The PDK used here is IHP SG13G2 with a modified .lib file: the timing, capacitance and power values were changed, while the .lef, .gds and wire RC files are unchanged. All results below are for the modified .lib, and differ from what the original PDK gives.

[src/rtl/debounced_updown_counter.sv]
// Two-input synchroniser/debouncer feeding a WIDTH-bit up/down counter with
// level or edge counting, wrap or saturate limits, clear and load.
module debounced_updown_counter #(
  parameter int WIDTH       = 16,
  parameter int SYNC_STAGES = 4,
  parameter int DB_CYCLES   = 16
) (
  input  logic             clk,
  input  logic             rst,
  input  logic             en_raw,
  input  logic             dir_raw,
  input  logic             edge_mode,
  input  logic             sat_mode,
  input  logic             clear,
  input  logic             load,
  input  logic [WIDTH-1:0] load_val,
  output logic [WIDTH-1:0] count,
  output logic             en_db,
  output logic             dir_db,
  output logic             wrap,
  output logic             at_limit
);

  localparam int CW = $clog2(DB_CYCLES + 1);
  localparam logic [CW-1:0]    CNT_LAST = CW'(DB_CYCLES - 1);
  localparam logic [CW-1:0]    CNT_ONE  = CW'(1);
  localparam logic [WIDTH-1:0] MAX      = '1;
  localparam logic [WIDTH-1:0] ZERO     = '0;
  localparam logic [WIDTH-1:0] ONE      = WIDTH'(1);

  // Index 0 carries the enable, index 1 the direction.
  logic [1:0]             raw;
  logic [SYNC_STAGES-1:0] sync_p0 [2];
  logic [1:0]             db_state_p1;
  logic [CW-1:0]          db_cnt_p1 [2];
  logic                   en_db_q;
  logic                   step;

  assign raw = {dir_raw, en_raw};

  // Next {wrap, count} for a qualified step, honouring wrap/saturate at limits.
  function automatic logic [WIDTH:0] step_next(input logic [WIDTH-1:0] cur,
                                               input logic up,
                                               input logic sat);
    logic [WIDTH:0] r;
    if (up ? (cur == MAX) : (cur == ZERO)) begin
      if (sat) r = {1'b0, cur};
      else     r = {1'b1, (up ? ZERO : MAX)};
    end else begin
      r = {1'b0, (up ? cur + ONE : cur - ONE)};
    end
    return r;
  endfunction

  // Stage p0: synchroniser chains; stage p1: per-input debounce state.
  always_ff @(posedge clk) begin
    if (rst) begin
      for (int i = 0; i < 2; i++) begin
        sync_p0[i]   <= '0;
        db_cnt_p1[i] <= '0;
      end
      db_state_p1 <= '0;
    end else begin
      for (int i = 0; i < 2; i++) begin
        sync_p0[i] <= {sync_p0[i][SYNC_STAGES-2:0], raw[i]};
        if (sync_p0[i][SYNC_STAGES-1] == db_state_p1[i]) begin
          db_cnt_p1[i] <= '0;
        end else if (db_cnt_p1[i] == CNT_LAST) begin
          db_state_p1[i] <= sync_p0[i][SYNC_STAGES-1];
          db_cnt_p1[i]   <= '0;
        end else begin
          db_cnt_p1[i] <= db_cnt_p1[i] + CNT_ONE;
        end
      end
    end
  end

  assign en_db  = db_state_p1[0];
  assign dir_db = db_state_p1[1];
  assign step   = edge_mode ? (en_db & ~en_db_q) : en_db;

  // Stage p2: counter and wrap pulse.
  always_ff @(posedge clk) begin
    if (rst) begin
      count   <= '0;
      wrap    <= 1'b0;
      en_db_q <= 1'b0;
    end else begin
      en_db_q <= en_db;
      if (clear) begin
        count <= '0;
        wrap  <= 1'b0;
      end else if (load) begin
        count <= load_val;
        wrap  <= 1'b0;
      end else if (step) begin
        {wrap, count} <= step_next(count, dir_db, sat_mode);
      end else begin
        wrap <= 1'b0;
      end
    end
  end

  assign at_limit = dir_db ? (count == MAX) : (count == ZERO);

endmodule

[config.mk]
export PLATFORM = ihp-sg13g2
export DESIGN_NAME = debounced_updown_counter
export DESIGN_NICKNAME = d
export VERILOG_FILES = /design/src/rtl/debounced_updown_counter.sv
export SDC_FILE = /design/constraint.sdc
export NUM_CORES = 1
export LEC_CHECK = 0
export BUFFER_PORTS_ARGS = -buffer_cell sg13g2_buf_4
export CORE_MARGIN = 22
export CORE_UTILIZATION = 35
export CTS_CLUSTER_DIAMETER = 150
export CTS_CLUSTER_SIZE = 5
export DETAILED_ROUTE_END_ITERATION = 8
export GPL_TIMING_DRIVEN = 1
export LIB_FILES = /design/modified/sg13g2_stdcell_typ_1p20V_25C.lib
export PLACE_DENSITY = 0.6
export SLEW_MARGIN = 0
export SYNTH_ARGS = -nofsm -noshare
export SYNTH_HDL_FRONTEND = slang
export SYNTH_SLANG_ARGS = --single-unit
[constraint.sdc]
create_clock -name clk -period 3 [get_ports clk]
set_input_delay 0.3 -clock clk [delete_from_list [all_inputs] [get_ports clk]]
set_output_delay 0.3 -clock clk [all_outputs]
set_load 0.03 [all_outputs]
[ihp-sg13g2_excerpts/config.mk]
# Some lines of ihp-sg13g2/config.mk
# A value set with ?= is a default, which the design's own settings replace.
export DONT_USE_CELLS += \
sg13g2_lgcp_1 \
sg13g2_sighold \
sg13g2_slgcp_1 \
sg13g2_dfrbp_2
export CORE_MARGIN ?= 17.5
export PLACE_DENSITY ?= 0.65
export MIN_ROUTING_LAYER    ?= Metal2
export MAX_ROUTING_LAYER    ?= Metal5
[ihp-sg13g2_excerpts/tech.lef]
# Some lines of ihp-sg13g2/lef/sg13g2_tech.lef
LAYER Metal1
  TYPE ROUTING ;
  DIRECTION HORIZONTAL ;
  PITCH 0.42 ;
  WIDTH 0.16 ;
END Metal1
LAYER Metal2
  TYPE ROUTING ;
  DIRECTION VERTICAL ;
  PITCH 0.48 ;
  WIDTH 0.20 ;
END Metal2
LAYER Metal3
  TYPE ROUTING ;
  DIRECTION HORIZONTAL ;
  PITCH 0.42 ;
  WIDTH 0.20 ;
END Metal3
LAYER Metal4
  TYPE ROUTING ;
  DIRECTION VERTICAL ;
  PITCH 0.48 ;
  WIDTH 0.20 ;
END Metal4
LAYER Metal5
  TYPE ROUTING ;
  DIRECTION HORIZONTAL ;
  PITCH 0.42 ;
  WIDTH 0.20 ;
END Metal5
# Some lines of ihp-sg13g2/lef/sg13g2_stdcell.lef
SITE CoreSite
  CLASS CORE ;
  SIZE 0.48 BY 3.78 ;
END CoreSite
[ihp-sg13g2_excerpts/setRC.tcl]
# Some lines of ihp-sg13g2/setRC.tcl
# Resistance in kohm and capacitance in pF, per um of wire. Final timing uses extracted values instead.
set_layer_rc -layer Metal2 -resistance 2.53519E-03 -capacitance 1.69121E-04
set_layer_rc -layer Metal3 -resistance 1.54329E-03 -capacitance 1.82832E-04
set_layer_rc -layer Metal4 -resistance 6.31424E-04 -capacitance 1.66454E-04
set_layer_rc -layer Metal5 -resistance 6.84051E-04 -capacitance 8.57431E-05
set_wire_rc -signal -resistance 2.07259E-03 -capacitance 1.73072E-04
set_wire_rc -clock -resistance 2.48603E-03 -capacitance 1.44812E-04
[ihp-sg13g2_excerpts/modified/cells.lib]
/* Modified .lib (not the original IHP SG13G2 values) */
/* An excerpt, not the whole library; the values are the modified ones that the flow read. It holds,
   for a selection of cell families, the type with the most instances after synthesis of run 1. It
   also covers part of the worst setup path after layout of run 1. Some of that path's arcs have
   their delay table, with only the index points near the path's slews and loads. Of an arc's
   conditions, only those that set its delay on the path are kept. Further tables are examples, with
   their first few index points only. Everything else is left out. */
/* /design/modified/sg13g2_stdcell_typ_1p20V_25C.lib (modified) */
library (sg13g2_stdcell_typ_1p20V_25C) {
  delay_model : table_lookup;
  capacitive_load_unit (1,pf);
  leakage_power_unit : "1pW";
  time_unit : "1ns";
  voltage_unit : "1V";
  nom_voltage : 1.2;
  power_lut_template (POWER_7x7ds1) {
    variable_1 : input_transition_time;
    variable_2 : total_output_net_capacitance;
  }
  lu_table_template (TIMING_DELAY_7x7ds1) {
    variable_1 : input_net_transition;
    variable_2 : total_output_net_capacitance;
  }
  power_lut_template (passive_POWER_7x1ds1) {
    variable_1 : input_transition_time;
  }
  cell (sg13g2_a21o_1) {
    area : 12.7008;
    pin (X) {
      direction : "output";
      function : "((A1*A2)+B1)";
      timing () {
        related_pin : "B1";
        timing_sense : positive_unate;
        timing_type : combinational;
        when : "(A1 * !A2)";
        cell_rise (TIMING_DELAY_7x7ds1) {
          index_1 ("0.0966, 0.174");
          index_2 ("0.001, 0.0234");
          values ( \
            "0.0530386, 0.0944262", \
            "0.066002, 0.108813" \
          );
        }
      }
    }
    pin (A1) {
      direction : "input";
      capacitance : 0.00203818;
    }
    pin (A2) {
      direction : "input";
      capacitance : 0.00210551;
    }
    pin (B1) {
      direction : "input";
      capacitance : 0.00197372;
    }
  }
  cell (sg13g2_a21oi_1) {
    area : 9.072;
    cell_leakage_power : 115.622;
    pin (Y) {
      direction : "output";
      function : "!((A1*A2)+B1)";
    }
    pin (A1) {
      direction : "input";
      capacitance : 0.00226044;
    }
    pin (A2) {
      direction : "input";
      capacitance : 0.00228712;
    }
    pin (B1) {
      direction : "input";
      capacitance : 0.00215872;
    }
  }
  cell (sg13g2_and2_1) {
    area : 9.072;
    cell_leakage_power : 96.327;
    pin (X) {
      direction : "output";
      function : "(A*B)";
      timing () {
        related_pin : "A";
        timing_sense : positive_unate;
        timing_type : combinational;
        cell_rise (TIMING_DELAY_7x7ds1) {
          index_1 ("0.0186, 0.0966, 0.174");
          index_2 ("0.001, 0.0234");
          values ( \
            "0.0437563, 0.0891541", \
            "0.0650016, 0.111042", \
            "0.0789433, 0.125529" \
          );
        }
      }
    }
    pin (A) {
      direction : "input";
      capacitance : 0.00246628;
    }
    pin (B) {
      direction : "input";
      capacitance : 0.00246004;
    }
  }
  cell (sg13g2_buf_1) {
    area : 7.2576;
    cell_leakage_power : 112.523;
    pin (X) {
      direction : "output";
      function : "A";
      timing () {
        related_pin : "A";
        timing_sense : positive_unate;
        timing_type : combinational;
        cell_rise (TIMING_DELAY_7x7ds1) {
          index_1 ("0.0966, 0.174");
          index_2 ("0.0234, 0.039, 0.0648");
          values ( \
            "0.116398, 0.150443, 0.206458", \
            "0.133208, 0.167188, 0.223298" \
          );
        }
      }
    }
    pin (A) {
      direction : "input";
      capacitance : 0.00172018;
    }
  }
  cell (sg13g2_dfrbpq_1) {
    area : 48.9888;
    cell_leakage_power : 551.357;
    pin (Q) {
      direction : "output";
      function : "IQ";
      timing () {
        related_pin : "CLK";
        timing_sense : non_unate;
        timing_type : rising_edge;
        cell_rise (TIMING_DELAY_7x7ds1) {
          index_1 ("0.0186, 0.0966");
          index_2 ("0.0234, 0.039, 0.0648");
          values ( \
            "0.221556, 0.264872, 0.336742", \
            "0.259702, 0.303134, 0.374646" \
          );
        }
      }
    }
    pin (CLK) {
      direction : "input";
      capacitance : 0.0025758;
      internal_power () {
        rise_power (passive_POWER_7x1ds1) {
          index_1 ("0.0186, 0.0966, 0.174");
          values ( \
            "0.0143608, 0.0138587, 0.013893" \
          );
        }
      }
    }
    pin (D) {
      direction : "input";
      capacitance : 0.00132025;
    }
    pin (RESET_B) {
      direction : "input";
      capacitance : 0.00473059;
    }
    ff (IQ,IQN) {
      clear : "RESET_B'";
      clocked_on : "CLK";
      next_state : "D";
    }
  }
  cell (sg13g2_inv_1) {
    area : 5.4432;
    cell_leakage_power : 66.7834;
    pin (Y) {
      direction : "output";
      function : "!(A)";
      timing () {
        related_pin : "A";
        timing_sense : negative_unate;
        timing_type : combinational;
        cell_rise (TIMING_DELAY_7x7ds1) {
          index_1 ("0.0186, 0.0966");
          index_2 ("0.001, 0.0234");
          values ( \
            "0.0133671, 0.055183", \
            "0.0258917, 0.0827964" \
          );
        }
      }
    }
    pin (A) {
      direction : "input";
      capacitance : 0.00192119;
    }
  }
  cell (sg13g2_mux2_1) {
    area : 18.144;
    cell_leakage_power : 145.34;
    pin (X) {
      direction : "output";
      function : "(!S*A0)+(S*A1)";
      timing () {
        related_pin : "A0";
        timing_sense : positive_unate;
        timing_type : combinational;
        cell_rise (TIMING_DELAY_7x7ds1) {
          index_1 ("0.0186, 0.0966");
          index_2 ("0.001, 0.0234, 0.039");
          values ( \
            "0.0505456, 0.0957274, 0.124127", \
            "0.0732667, 0.118661, 0.147123" \
          );
        }
      }
    }
    pin (A0) {
      direction : "input";
      capacitance : 0.00214102;
    }
    pin (A1) {
      direction : "input";
      capacitance : 0.00222115;
    }
    pin (S) {
      direction : "input";
      capacitance : 0.00388874;
    }
  }
  cell (sg13g2_nand2_1) {
    area : 7.2576;
    cell_leakage_power : 67.4338;
    pin (Y) {
      direction : "output";
      function : "!(A*B)";
    }
    pin (A) {
      direction : "input";
      capacitance : 0.00265506;
    }
    pin (B) {
      direction : "input";
      capacitance : 0.00273987;
    }
  }
  cell (sg13g2_nand3_1) {
    area : 9.072;
    pin (Y) {
      direction : "output";
      function : "!(A*B*C)";
      timing () {
        related_pin : "A";
        timing_sense : negative_unate;
        timing_type : combinational;
        cell_fall (TIMING_DELAY_7x7ds1) {
          index_1 ("0.0966, 0.174");
          index_2 ("0.001, 0.0234, 0.039");
          values ( \
            "0.07428, 0.232277, 0.332421", \
            "0.0916275, 0.269992, 0.372118" \
          );
        }
      }
    }
    pin (A) {
      direction : "input";
      capacitance : 0.00264939;
    }
    pin (B) {
      direction : "input";
      capacitance : 0.00276873;
    }
    pin (C) {
      direction : "input";
      capacitance : 0.00274084;
    }
  }
  cell (sg13g2_nor2_1) {
    area : 7.2576;
    cell_leakage_power : 76.2896;
    pin (Y) {
      direction : "output";
      function : "!(A+B)";
      internal_power () {
        related_pin : "B";
        rise_power (POWER_7x7ds1) {
          index_1 ("0.0186, 0.0966");
          index_2 ("0.001, 0.0234");
          values ( \
            "0.00255497, 0.00303285", \
            "0.00245955, 0.00274313" \
          );
        }
      }
    }
    pin (A) {
      direction : "input";
      capacitance : 0.00301027;
    }
    pin (B) {
      direction : "input";
      capacitance : 0.00288987;
    }
  }
  cell (sg13g2_nor4_2) {
    area : 21.7728;
    pin (Y) {
      direction : "output";
      function : "!(A+B+C+D)";
      timing () {
        related_pin : "B";
        timing_sense : negative_unate;
        timing_type : combinational;
        cell_rise (TIMING_DELAY_7x7ds1) {
          index_1 ("0.174, 0.3294");
          index_2 ("0.001, 0.0468");
          values ( \
            "0.157181, 0.454891", \
            "0.181297, 0.497571" \
          );
        }
      }
    }
    pin (A) {
      direction : "input";
      capacitance : 0.00570129;
    }
    pin (B) {
      direction : "input";
      capacitance : 0.00565999;
    }
    pin (C) {
      direction : "input";
      capacitance : 0.00561534;
    }
    pin (D) {
      direction : "input";
      capacitance : 0.00547863;
    }
  }
  cell (sg13g2_o21ai_1) {
    area : 9.072;
    cell_leakage_power : 78.5168;
    pin (Y) {
      direction : "output";
      function : "!((A1+A2)*B1)";
      timing () {
        related_pin : "A1";
        timing_sense : negative_unate;
        timing_type : combinational;
        cell_rise (TIMING_DELAY_7x7ds1) {
          index_1 ("0.0186, 0.0966, 0.174");
          index_2 ("0.001, 0.0234");
          values ( \
            "0.0521364, 0.174429", \
            "0.0743717, 0.199705", \
            "0.0888295, 0.221337" \
          );
        }
      }
      internal_power () {
        related_pin : "B1";
        rise_power (POWER_7x7ds1) {
          index_1 ("0.0186, 0.0966, 0.174");
          index_2 ("0.001, 0.0234");
          values ( \
            "0.00172614, 0.00224959", \
            "0.00156982, 0.00200902", \
            "0.00172095, 0.00186158" \
          );
        }
      }
    }
    pin (A1) {
      direction : "input";
      capacitance : 0.00279839;
    }
    pin (A2) {
      direction : "input";
      capacitance : 0.0027727;
    }
    pin (B1) {
      direction : "input";
      capacitance : 0.00266399;
    }
  }
  cell (sg13g2_or2_1) {
    area : 9.072;
    cell_leakage_power : 94.2139;
    pin (X) {
      direction : "output";
      function : "(A+B)";
      timing () {
        related_pin : "A";
        timing_sense : positive_unate;
        timing_type : combinational;
        cell_rise (TIMING_DELAY_7x7ds1) {
          index_1 ("0.0186, 0.0966");
          index_2 ("0.001, 0.0234, 0.039");
          values ( \
            "0.0394567, 0.0856387, 0.116042", \
            "0.0654713, 0.11202, 0.14246" \
          );
        }
      }
    }
    pin (A) {
      direction : "input";
      capacitance : 0.001975;
    }
    pin (B) {
      direction : "input";
      capacitance : 0.0018377;
    }
  }
  cell (sg13g2_tiehi) {
    area : 7.2576;
    cell_leakage_power : 40.6463;
    pin (L_HI) {
      direction : "output";
      function : "1";
    }
  }
  cell (sg13g2_xor2_1) {
    area : 14.5152;
    cell_leakage_power : 162.639;
    pin (X) {
      direction : "output";
      function : "(A^B)";
      timing () {
        related_pin : "A";
        timing_sense : non_unate;
        timing_type : combinational;
        cell_rise (TIMING_DELAY_7x7ds1) {
          index_1 ("0.0186, 0.0966");
          index_2 ("0.001, 0.0234");
          values ( \
            "0.0475682, 0.15444", \
            "0.0707451, 0.181251" \
          );
        }
      }
    }
    pin (A) {
      direction : "input";
      capacitance : 0.00574527;
    }
    pin (B) {
      direction : "input";
      capacitance : 0.00513561;
    }
  }
}
(results with the modified .lib)
### Word-level counts from Yosys, hierarchy flattened

Memory sizes are Yosys's and may differ from the RTL's.
Cells that the tools add are included.

* input bits: 24
* logic and storage cells: 79
* flip-flop bits (word level): 20
* memories: 2
* RAM bits: 18
* output and inout port bits: 20

* $add $sub $neg: 4
* reduce and logical (&&, ||, !) cells: 7
* bitwise gates (word level): 14
* equality and inequality tests: 6
* muxes and demuxes: 41

Memories
* db_cnt_p1: depth 2, bits a word 5, rd ports 2, clocked after Yosys merged registers in 0, wr ports 2, RTL line 35 `logic [CW-1:0] db_cnt_p1 [2];`
* sync_p0: depth 2, bits a word 4, rd ports 2, clocked after Yosys merged registers in 0, wr ports 2, RTL line 33 `logic [SYNC_STAGES-1:0] sync_p0 [2];`

Operator list (number)
* $mux W16: 5
* $mux W5: 6
* $mux W1: 27
* $mux W17: 1
* $add A16 B1 Y16 const B: 1
* $eq A16 B16 Y1 const B: 1
* $logic_not A16 Y1: 1
* $sub A16 B1 Y16 const B: 1
* $add A5 B1 Y5 const B: 2
* $eq A5 B4 Y1 const B: 2
* $mux W4: 2
* $or A1 B1 Y1: 8
* $reduce_and A2 Y1: 3
* $not A1 Y1: 5
* $reduce_or A5 Y1: 1
* $ne A3 B3 Y1 const B: 1
* $eq A1 B1 Y1: 2
* $reduce_bool A2 Y1: 1
* $reduce_or A2 Y1: 1
* $and A1 B1 Y1: 1

### Logic depth before layout (Yosys ltp)

Gate-level depths: netlist of run 1.
An unclocked memory read counts as a cell.

* word-level depth: 8
* gate-level depth with buffers: 9
* mapped depth without buffers: 6

### Least setup slack after synthesis of run 1

Ideal clock, no wire load.

* path type: reg2out
* start point: reg count[12]
* end point: out at_limit
* path slack: 1744 ps
* cell stages (with the launch flop): 6
* required time: 2700 ps
* arrival: 956 ps
* cells stage by stage: dfrbpq_1 -> nand3_1 -> nor4_2 -> a22oi_1 -> buf_1 -> inv_1

* longest elaborated chain between the ends: 2

Ends and longest elaborated chain
* start, declared: RTL line 17 `output logic [WIDTH-1:0] count,`
* start signal, assigned: RTL line 94 `count <= load_val;`
* start signal, assigned: RTL line 97 `{wrap, count} <= step_next(count, dir_db, sat_mode);`
* $eq A16 B16 Y1 or $logic_not A16 Y1 (tied branches): RTL line 104 `assign at_limit = dir_db ? (count == MAX) : (count == ZERO);`
* $mux W1 *: RTL line 104
* end, declared: RTL line 21 `output logic at_limit`

Every way passes the cells marked *; elsewhere a longest branch is shown, timed or not.

### Worst setup path after layout of run 1

* start point: reg count[11]
* end point: reg count[6]

* longest elaborated chain between the ends: 5

Ends and longest elaborated chain
* $eq A16 B16 Y1 or $logic_not A16 Y1 (tied branches): RTL line 46 `if (up ? (cur == MAX) : (cur == ZERO)) begin`
* $mux W1 *: RTL line 46
* $mux W16: RTL line 46
* $mux W16: RTL line 96 `end else if (step) begin`
* $mux W16: RTL line 93 `end else if (load) begin`

Every way passes the cells marked *; elsewhere a longest branch is shown, timed or not. The select of a mux whose other input is x is not followed.
A chain may end at the register's enable or synchronous reset.

### Cells and area after synthesis of run 1, for the excerpt's cell types

Instances and area
* dfrbpq_1: number 38, total area 1861.6 um^2
* nor2_1: number 30, total area 217.7 um^2
* o21ai_1: number 29, total area 263.1 um^2
* nand2_1: number 20, total area 145.2 um^2
* inv_1: number 18, total area 98.0 um^2
* a21oi_1: number 16, total area 145.2 um^2
* a21o_1: number 12, total area 152.4 um^2
* nand3_1: number 12, total area 108.9 um^2
* buf_1: number 12, total area 87.1 um^2
* and2_1: number 8, total area 72.6 um^2
* xor2_1: number 7, total area 101.6 um^2
* or2_1: number 6, total area 54.4 um^2
* nor4_2: number 3, total area 65.3 um^2
* mux2_1: number 2, total area 36.3 um^2
* tiehi: number 1, total area 7.3 um^2
* types not in the excerpt (15): number 89, total area 1073.9 um^2
* all cells: number 303, total area 4490.4 um^2

### Slew, load and delay along the final worst setup path of run 1

Loads are pin plus wire capacitance. Wire resistance can move a delay away from a plain table lookup.

* path type: reg2reg
* launch clock arrival: 0.1611 ns

Arcs
* dfrbpq_1: pins CLK -> Q, transitions rise -> rise, wire delay to the input 0.0000 ns, slew at the input 0.0346 ns, fanout 8, load 0.0386 pF, cell delay 0.2712 ns, output arrival 0.4323 ns
* nand3_1: pins A -> Y, transitions rise -> fall, wire delay to the input 0.0010 ns, slew at the input 0.1618 ns, fanout 5, load 0.0240 pF, cell delay 0.2676 ns, output arrival 0.7009 ns
* nor4_2: pins B -> Y, transitions fall -> rise, wire delay to the input 0.0001 ns, slew at the input 0.2393 ns, fanout 2, load 0.0082 pF, cell delay 0.2156 ns, output arrival 0.9166 ns
* a22oi_1: pins B2 -> Y, transitions rise -> fall, wire delay to the input 0.0001 ns, slew at the input 0.1512 ns, fanout 7, load 0.0275 pF, cell delay 0.1301 ns, output arrival 1.0467 ns
* o21ai_1: pins A1 -> Y, transitions fall -> rise, wire delay to the input 0.0006 ns, slew at the input 0.1156 ns, fanout 4, load 0.0133 pF, cell delay 0.1475 ns, output arrival 1.1949 ns
* buf_1: pins A -> X, transitions rise -> rise, wire delay to the input 0.0002 ns, slew at the input 0.1282 ns, fanout 8, load 0.0430 pF, cell delay 0.1655 ns, output arrival 1.3606 ns
* buf_1: pins A -> X, transitions rise -> rise, wire delay to the input 0.0008 ns, slew at the input 0.1408 ns, fanout 7, load 0.0339 pF, cell delay 0.1486 ns, output arrival 1.5099 ns
* a21o_1: pins B1 -> X, transitions rise -> rise, wire delay to the input 0.0007 ns, slew at the input 0.1126 ns, fanout 1, load 0.0040 pF, cell delay 0.0614 ns, output arrival 1.5720 ns
* a221oi_1: pins A2 -> Y, transitions rise -> fall, wire delay to the input 0.0000 ns, slew at the input 0.0201 ns, fanout 1, load 0.0028 pF, cell delay 0.0390 ns, output arrival 1.6110 ns

* arrival: 1.6110 ns
* required time: 3.0401 ns
* path slack: 1.4291 ns

(results with the modified .lib)
==> flow_metrics.tcl, run 1 <==
set metrics [dict create \
    hold_class "reg -> reg" \
    grt_overflow 0 \
    grt_pass1_vias 2402 \
    internal-power_mw 1.13 \
    max_stage_delay_ps 270 \
    dp.cells 383 \
    antenna_found_initial 0 \
    postCtsSetupRepairBufs 0 \
    use_metal4_pct 0 \
    synth_area_um2 4490 \
    grt_busiest_layer "Metal2" \
    grt_pass1_wl_mm 15.0 \
    initial_core_util_pct 36.3 \
    end_kind "register" \
    rows 29 \
    core_area_um2 12400 \
    maxCapViolCount 0 \
    clk_latency_ps 160 \
    drtIter0Drc 90 \
    power_density_nw_per_um2 244 \
    crit_slowest_cell "dfrbpq_1" \
    swShare_pct 15.1 \
    ir_drop_uv 3490 \
    ys_seq_area_share_pct 41.5 \
    numCtsBuffers 9 \
    post_drt_wl_per_cell_um 24.1 \
    timing.slew.headroom_pct 89.7 \
    crit_path_frequent_cell "buf_1" \
    drv_slew 0 \
    whs_ps 260 \
    holdCritStartpoint "sync_p0[0][2]$_SDFF_PP0_" \
    synth.area.top_cells "dfrbpq_1 41%, o21ai_1 5.9%, nor2_1 4.8%" \
    cts-root-buf "buf_4" \
    synth_area_leader_cell "dfrbpq_1" \
    gr-usage-metal2_pct 14.0 \
    vias 2321 \
    clock_sinks 38 \
    comb_power_share_pct 12.2 \
    syn_inst 303 \
    cts_resized 0 \
    finalPower_mw 1.34 \
    firstDrtPassIters 4 \
    crit_path_start_kind "register" \
    hold_violations 0 \
    post-route-util_pct 44.2 \
    clk_pin_slew_ps 30 \
    die-area_um2 24700 \
    nets 418 \
    io_buffer_count 43 \
    gp_congestion 0.489 \
    path_cells "nand3_1 > nor4_2 > a22oi_1 > o21ai_1 > buf_1 > buf_1 > a21o_1 > a221oi_1" \
    tns_ps 0 \
    path_class "reg -> reg" \
    hold_buffers 0 \
    r2r_start "count[11]$_SDFFE_PP0P_" \
    hpwl_mm 7.62 \
    p_clk_share_pct 18.8 \
    synth_top_area_share_pct 41.5 \
    drive_gt1_share_pct 14.7 \
    syn_area_per_cell_um2 14.8 \
    h-tree-depth 3 \
    clock_skew_ps 5.62 \
    cp_max_fo 8 \
    finalSetupViolCount 0 \
    critPathBufInv 2 \
    p_switching_uw 202 \
    worstMarginPinSlew_ps 259 \
    die_x_um 157 \
    synth_cell_types 30 \
    grt_max_degree 9 \
    grt_setup_unrepaired "no" \
    tritoncts "built" \
    drc_errors 0 \
    wl_mm 9.48 \
    die_h_um 157 \
    power.leakage_nw 335 \
    track_usage_pct 5.46 \
    antennaDiodeCount 0 \
    min_period_ps 1570 \
    max_freq_ghz 0.637 \
    vias_per_cell 5.89 \
    taps 0 \
    outcome "finished clean" \
    crit_required_ps 3040 \
    antenna_left 0 \
    yosys_warnings 1 \
    worstPathArrival_ps 1610 \
    startpoint "count[11]$_SDFFE_PP0P_" \
    final_cells 394 \
    period_share_pct 52.4 \
    cts.path.max_buffers 2 \
    io_pins 44 \
    synth-seq-cells 38 \
    nFillCells 783 \
    drv_fanout 0 \
    syn_to_final_growth_pct 21.8 \
    seqPwrFrac_pct 69.0 \
    crit_family "simple AND/OR/NAND/NOR gates" \
    use_metal3_pct 8.53 \
]
[cell usage in the layout (no fill, tap or decap), types with 13 or more instances in the layout]
master and count:
nand2_1 20, dfrbpq_1 38, a21oi_1 16, a221oi_1 13
buf_1 20, buf_4 54, inv_1 18, tiehi 38
o21ai_1 29, nor2_1 30
[per-stage QoR]
step / cell area [µm²] / setup WS (ps)
detailed placement: 5310 / 1440
finish: 5470 / 1430
global route: 5470 / 1290
global placement: 5310 / 1470
CTS: 5470 / 1430
floorplan: 4760 / 1740
[Yosys cell counts (all sizes together)]
library cell and instances:
dfrbpq 38, nor2 30, o21ai 29, buf 20
nand2 20, inv 18, a21oi 16, a221oi 13
nor3 13, a21o 12, nand3 12, nor2b 11
nor4 11, nand4 9, and2 8, xor2 7
a22oi 6, or2 6, xnor2 6, and3 4
or4 4, and4 3, nand2b 3, mux2 2
or3 1, tiehi 1
[kinds of logic (layout without fill, tap and decap cells)]
| group | Yosys count | in the layout | synth area share, % |
|---|---|---|---|
| buffers and inverters | 38 | 92 | 7.03 |
| AO/OA/AOI/OAI | 76 | 76 | 18.1 |
| multiplexers | 2 | 2 | 0.808 |
| AND/OR/NAND/NOR | 135 | 135 | 28.2 |
| flip-flops | 38 | 38 | 41.5 |
| XOR/XNOR | 13 | 13 | 4.20 |
| other | 1 | 38 | 0.162 |
[path summary, 6_finish.rpt]
check | endpoint | slack [ps] | depth (start not counted)
max reg2reg | count[6]$_SDFFE_PP0P_ | 1430 | 8
min reg2reg | sync_p0[0][3]$_SDFF_PP0_ | 260 | 1
max | count[6]$_SDFFE_PP0P_ | 1430 | 8
min | sync_p0[0][3]$_SDFF_PP0_ | 260 | 1
[flip-flops by register name (all words and copies together) (netlist names)]
signal       flops
db_state_p1      2
en_db_q          1
wrap             1
db_cnt_p1       10
count           16
sync_p0          8
[per-layer routing]
layer   part of all wire (%)  routed length [µm]
Metal5                  0.14                  13
Metal4                   3.2                 302
Metal3                    43                4080
Metal2                    54                5090
[power by group through the flow]
| stage | Clock (mW) | Sequential (mW) | Combinational [mW] |
|---|---|---|---|
| after floorplan | 0 | 0.934 | 0.104 |
| after global placement | 0 | 0.930 | 0.162 |
| after detailed placement | 0 | 0.930 | 0.163 |
| after CTS | 0.264 | 0.922 | 0.164 |
| after global routing | 0.282 | 0.922 | 0.180 |
| final | 0.251 | 0.922 | 0.163 |
[worst register-to-register path: cells and delay by family (launching register included)]
family	cells	stage delay, ps
AO/OA/AOI/OAI	4	380
buffers and inverters	2	320
flip-flops	1	270
AND/OR/NAND/NOR	2	490
[layout make-up]
class / instances / area (µm²) / area share [%]
clock buffer: 11 / 160 / 2.92
inverter: 18 / 98.0 / 1.79
multi-input combinational: 226 / 2310 / 42.2
sequential: 38 / 1860 / 34.0
timing repair buffer: 63 / 769 / 14.1
tie: 38 / 276 / 5.04
Note: power is estimated with default switching activity, not from simulation.
==> run 2: changes to the inputs <==
--- a/config.mk
+++ b/config.mk
@@ -13,7 +13,7 @@
 export DETAILED_ROUTE_END_ITERATION = 8
 export GPL_TIMING_DRIVEN = 1
 export LIB_FILES = /design/modified/sg13g2_stdcell_typ_1p20V_25C.lib
-export PLACE_DENSITY = 0.6
+export PLACE_DENSITY = 0.62
 export SLEW_MARGIN = 0
 export SYNTH_ARGS = -nofsm -noshare
 export SYNTH_HDL_FRONTEND = slang
==> constraint.sdc (replaced) <==
create_clock -name clk -period 1.4 [get_ports clk]
set_input_delay 0.14 -clock clk [delete_from_list [all_inputs] [get_ports clk]]
set_output_delay 0.14 -clock clk [all_outputs]
set_load 0.03 [all_outputs]
(results with the modified .lib)
==> run 2 against run 1 <==
Fmax increased by 22%. Register-to-register slack got worse by 1300 ps. Core utilization increased by 0.79 points. Hold slack got worse by 170 ps. Final area increased by 1.8%. Total power increased by 120%. Global-route usage increased by 0.15 points. Clock skew decreased by 2.5 ps. Die area unchanged. Critical path depth decreased by 2. Critical endpoint is now count[1]$_SDFFE_PP0P_. Via count increased by 3.8%. First-iteration DRC count increased by 97%.
==> flow_metrics.tcl, run 2 (synthesis gave the netlist of run 1 again) <==
set metrics [dict create \
    clk_latency_ps 160 \
    path_cells "nand2_1 > nor4_1 > nand2_1 > mux2_1 > nor2_1 > nor3_1" \
    crit_required_ps 1420 \
    max_freq_ghz 0.774 \
    cts.path.max_buffers 2 \
    finalPower_mw 2.88 \
    dp.cells 392 \
    drc_errors 0 \
    ir_drop_uv 6290 \
    rows 29 \
    gp_congestion 0.479 \
    firstDrtPassIters 4 \
    drive_gt1_share_pct 15.0 \
    clock_skew_ps 3.15 \
    hold-path-cell-count 2 \
    power.leakage_nw 330 \
    drtIter0Drc 177 \
    track_usage_pct 5.61 \
    die_x_um 157 \
    area.sequential_um2 1860 \
    max_stage_delay_ps 270 \
    drv_slew 0 \
    crit_path_start_kind "register" \
    grt_max_degree 9 \
    crit_path_frequent_cell "nand2_1" \
    clk_pin_slew_ps 30 \
    drv_fanout 0 \
    h-tree-depth 3 \
    p_clk_share_pct 18.9 \
    nets 430 \
    post-place-ws_ps 96.6 \
    timing.slew.headroom_pct 87.3 \
    placed_area_um2 5380 \
    numCtsBuffers 9 \
    hold_violations 0 \
    finalWorstSetupSlack_ps 109 \
    finalSetupViolCount 0 \
    swShare_pct 15.3 \
    tns_ps 0 \
    wl_metal3_mm 4.11 \
    rr_worst_depth 6 \
    multi_input_area_um2 2310 \
    die_h_um 157 \
    vias_per_cell 5.94 \
    internal-power_mw 2.44 \
    outcome "finished clean" \
    antenna_left 0 \
    final_cell_mix "54 x buf_4, 38 x dfrbpq_1, 38 x tiehi" \
    seqPwrFrac_pct 68.7 \
    antennaDiodeCount 0 \
    io_pins 44 \
    io_buffer_count 43 \
    tritoncts "built" \
    grt_setup_unrepaired "no" \
    maxCapViolCount 0 \
    final_cells 406 \
    path_class "reg -> reg" \
    grt_overflow 0 \
    crit_slowest_cell "dfrbpq_1" \
    clock_sinks 38 \
    post_drt_wl_per_cell_um 23.7 \
    cp_max_fo 7 \
    worstPathArrival_ps 1310 \
    grt_pass1_vias 2400 \
    syn_to_final_growth_pct 24.0 \
    wl_metal4_um 355 \
    p_switching_uw 441 \
    wl_metal2_mm 5.15 \
    hpwl_mm 7.73 \
    end_kind "register" \
    grt_pass1_wl_mm 15.4 \
    taps 0 \
    finalInstanceArea_um2 5570 \
    nFillCells 784 \
    top_regs "count: 16 flops, db_cnt_p1: 10 flops, sync_p0: 8 flops" \
    antenna_found_initial 0 \
    period_share_pct 92.2 \
    hold_buffers 0 \
    largest-register "count" \
    comb_power_share_pct 12.4 \
    min_period_ps 1290 \
    core_area_um2 12400 \
    hold_class "in -> reg" \
    power_density_nw_per_um2 517 \
    initial_core_util_pct 36.3 \
    vias 2410 \
    cts-root-buf "buf_4" \
    final_common_cell "buf_4" \
    wl_mm 9.62 \
    die-area_um2 24700 \
    worstMarginPinSlew_ps 318 \
    largest_register_ffs 16 \
]
==> run 2: metrics by stage <==
stage | hold WS, ps | util, %
2_1_floorplan | 202 | -
3_3_place_gp | 251 | 43.5
6_report | 88.7 | 45.0
5_1_grt | 71.9 | 45.0
3_5_place_dp | 253 | 43.5
4_1_cts | 77.8 | 44.8
==> run 2: area by class of cell <==
cell class                 count  share of cell area [%]
clock buffer                  11                    2.87
inverter                      18                    1.76
multi-input combinational    226                    41.5
sequential                    38                    33.4
tie                           38                    4.95
timing repair buffer          75                    15.4
==> run 2: power groups by stage <==
| stage | logic [mW] | registers (mW) | clock network [mW] |
|---|---|---|---|
| floorplan | 0.223 | 2.00 | 0 |
| global placement | 0.352 | 1.99 | 0 |
| detailed placement | 0.353 | 1.99 | 0 |
| CTS | 0.355 | 1.97 | 0.573 |
| global route | 0.394 | 1.98 | 0.614 |
| finish | 0.358 | 1.98 | 0.544 |
==> run 2: per-layer routing <==
layer / share of wire, % / global-route usage, % / up-vias
Metal5: 0.14 / 0 / -
Metal4: 3.7 / 0 / 2
Metal3: 43 / 8.63 / 72
Metal2: 54 / 14.5 / 1050
Metal1: - / - / 1286
==> run 2: critical path, delay by kind of cell, from the launching register on <==
family	cells	cell delay, ps
flip-flops	1	270
multiplexers	1	120
AND/OR/NAND/NOR	5	760
==> run 2: what timing repair did <==
action                                  4_1_cts  5_1_grt
resized for setup                             0        1
endpoints found under the setup margin        0       10
hold endpoints to repair                      0        0
setup buffers                                 0        3
==> run 2: final timing paths <==
path	to	slack [ps]	start
worst max-delay path	count[1]$_SDFFE_PP0P_	110	db_state_p1[1]$_SDFFE_PP0P_
worst min-delay path	db_state_p1[1]$_SDFFE_PP0P_	90	rst
worst max register to register	count[1]$_SDFFE_PP0P_	110	db_state_p1[1]$_SDFFE_PP0P_
worst min register to register	sync_p0[0][3]$_SDFF_PP0_	260	sync_p0[0][2]$_SDFF_PP0_
==> run 3: changes to the inputs <==
--- a/config.mk
+++ b/config.mk
@@ -5,6 +5,7 @@
 export SDC_FILE = /design/constraint.sdc
 export NUM_CORES = 1
 export LEC_CHECK = 0
+export ABC_AREA = 1
 export BUFFER_PORTS_ARGS = -buffer_cell sg13g2_buf_4
 export CORE_MARGIN = 22
 export CORE_UTILIZATION = 35
(results with the modified .lib)
==> run 3 against run 2 <==
Clock skew grew 4.7 ps. Routed wire length fell by 0.70%. Critical endpoint is now count[15]$_SDFFE_PP0P_. Global-route usage fell by 0.33 points. Largest cell class unchanged. Cell count grew 11%. Total power increased by 5.3%. Sequential share of layout area fell by 0.36 points. Fmax up 0.50%. Combinational power up 40%. Die area is 3.6% higher.
==> flow_metrics.tcl, run 3 <==
set metrics [dict create \
    hpwl_mm 7.69 \
    vias 2407 \
    syn_area_per_cell_um2 13.4 \
    synth.area.top_cells "dfrbpq_1 39%, a21oi_1 11%, inv_1 7.7%" \
    vias_per_cell 5.36 \
    wl_metal3_mm 4.69 \
    finalSetupViolCount 0 \
    crit_required_ps 1450 \
    min_period_ps 1280 \
    cts-root-buf "buf_4" \
    gp_congestion 0.507 \
    yosys-top-cells-count "67 x inv_1, 58 x a21oi_1, 38 x dfrbpq_1" \
    nets 473 \
    clk_pin_slew_ps 40 \
    taps 0 \
    grt_pass1_wl_mm 15.2 \
    core_area_um2 13100 \
    die-area_um2 25600 \
    drv_slew 0 \
    antennaDiodeCount 0 \
    outcome "finished clean" \
    wl_mm 9.56 \
    initial_core_util_pct 35.9 \
    ir_drop_uv 6390 \
    post_drt_wl_per_cell_um 21.3 \
    hold_violations 0 \
    cts.path.max_buffers 2 \
    power_density_nw_per_um2 538 \
    hold_class "in -> reg" \
    synth_top_area_share_pct 39.5 \
    clock_skew_ps 7.81 \
    numCtsBuffers 9 \
    drv_fanout 0 \
    synth_area_um2 4720 \
    clock_sinks 38 \
    final_cells 449 \
    synth_cell_types 29 \
    path_class "reg -> reg" \
    die_x_um 160 \
    drc_errors 0 \
    io_pins 44 \
    drtIter0Drc 59 \
    grt_setup_unrepaired "no" \
    synth_area_leader_cell "dfrbpq_1" \
    finalPower_mw 3.03 \
    die_h_um 160 \
    synth-main-ff-cell "dfrbpq_1" \
    largest-register "count" \
    syn_to_final_growth_pct 19.5 \
    finalInstanceArea_um2 5630 \
    grt_pass1_vias 2518 \
    max_freq_ghz 0.778 \
    crit_path_start_kind "register" \
    maxCapViolCount 0 \
    firstDrtPassIters 4 \
    grt_overflow 0 \
    largest_register_ffs 16 \
    wl_metal2_mm 4.70 \
    yosysMostFrequentCell "inv_1" \
    synth-seq-cells 38 \
    tns_ps 0 \
    cp_max_fo 8 \
    wl_metal4_um 164 \
    tritoncts "built" \
    track_usage_pct 5.27 \
    timing.slew.headroom_pct 92.4 \
    worstMarginPinSlew_ps 191 \
    end_kind "register" \
    placed_area_um2 5470 \
    period_share_pct 91.8 \
    antenna_found_initial 0 \
    ys_seq_area_share_pct 39.5 \
    syn_inst 353 \
    power.leakage_nw 361 \
    final_common_cell "inv_1" \
    final_cell_mix "67 x inv_1, 58 x a21oi_1, 54 x buf_4" \
    antenna_left 0 \
    drive_gt1_share_pct 16.7 \
    top_regs "count: 16 flops, db_cnt_p1: 10 flops, sync_p0: 8 flops" \
    clk_latency_ps 170 \
    grt_max_degree 9 \
    h-tree-depth 3 \
    io_buffer_count 43 \
    rows 30 \
    yosys_warnings 1 \
    dp.cells 438 \
    worstPathArrival_ps 1330 \
]
## run 3: worst paths after layout
path	start	end	slack [ps]	cells after the start
min	en_raw	sync_p0[0][0]$_SDFF_PP0_	90	2
min reg2reg	sync_p0[0][6]$_SDFF_PP0_	sync_p0[0][7]$_SDFF_PP0_	230	1
max reg2reg	db_state_p1[1]$_SDFFE_PP0P_	count[15]$_SDFFE_PP0P_	120	11
max	db_state_p1[1]$_SDFFE_PP0P_	count[15]$_SDFFE_PP0P_	120	11
## run 3: cell families after synthesis
family | after synthesis | synth area share [%]
AOI/OAI and AO/OA | 96 | 20.4
xor gates and xnor gates | 14 | 4.31
DFF | 38 | 39.5
and+or+nand+nor | 122 | 21.9
buffers and inverters | 82 | 13.8
other | 1 | 0.154
## run 3: stage by stage
stage | util, % | hold slack (ps) | setup WS, ps
2_1_floorplan | - | 197 | 294
3_3_place_gp | 41.7 | 226 | 145
3_5_place_dp | 41.7 | 228 | 114
4_1_cts | 42.9 | 80.6 | 92.1
5_1_grt | 42.9 | 74.3 | 20.2
6_report | 42.9 | 92.4 | 115
## run 3: layer usage
metal	global-route usage (%)	vias up	part of all wire, %
Metal5	0	-	0.063
Metal3	9.14	28	49
Metal1	-	1327	-
Metal4	0	2	1.7
Metal2	12.3	1050	49
## run 3: timing repair
action / in CTS / in global routing
setup buffers: 0 / 0
hold buffers: 0 / 0
gates resized for setup: 0 / 1
endpoints found under the setup margin: 0 / 2
## run 3: report_power, final
part | switching (mW) | internal, mW | total, mW
registers | 0.0191 | 1.96 | 1.98
logic | 0.263 | 0.239 | 0.502
clock network | 0.246 | 0.305 | 0.551
## run 3: cell type report
cell class,count,area (µm²)
multi-input cells,232,2200
tie cells,38,276
flip-flops and latches,38,1860
fillers,851,7480
inverters,72,405
repair buffers,58,733
clock buffers,11,160
## run 3: critical path: stages (launching register included)
cell and delay (ps):
dfrbpq_2 240, buf_1 80, buf_1 140, xor2_1 160, nor2_2 100, nand3b_1 130, a21oi_1 80, a21oi_1 50
nand2_1 30, a21oi_1 40, or2_1 70, a21oi_2 30
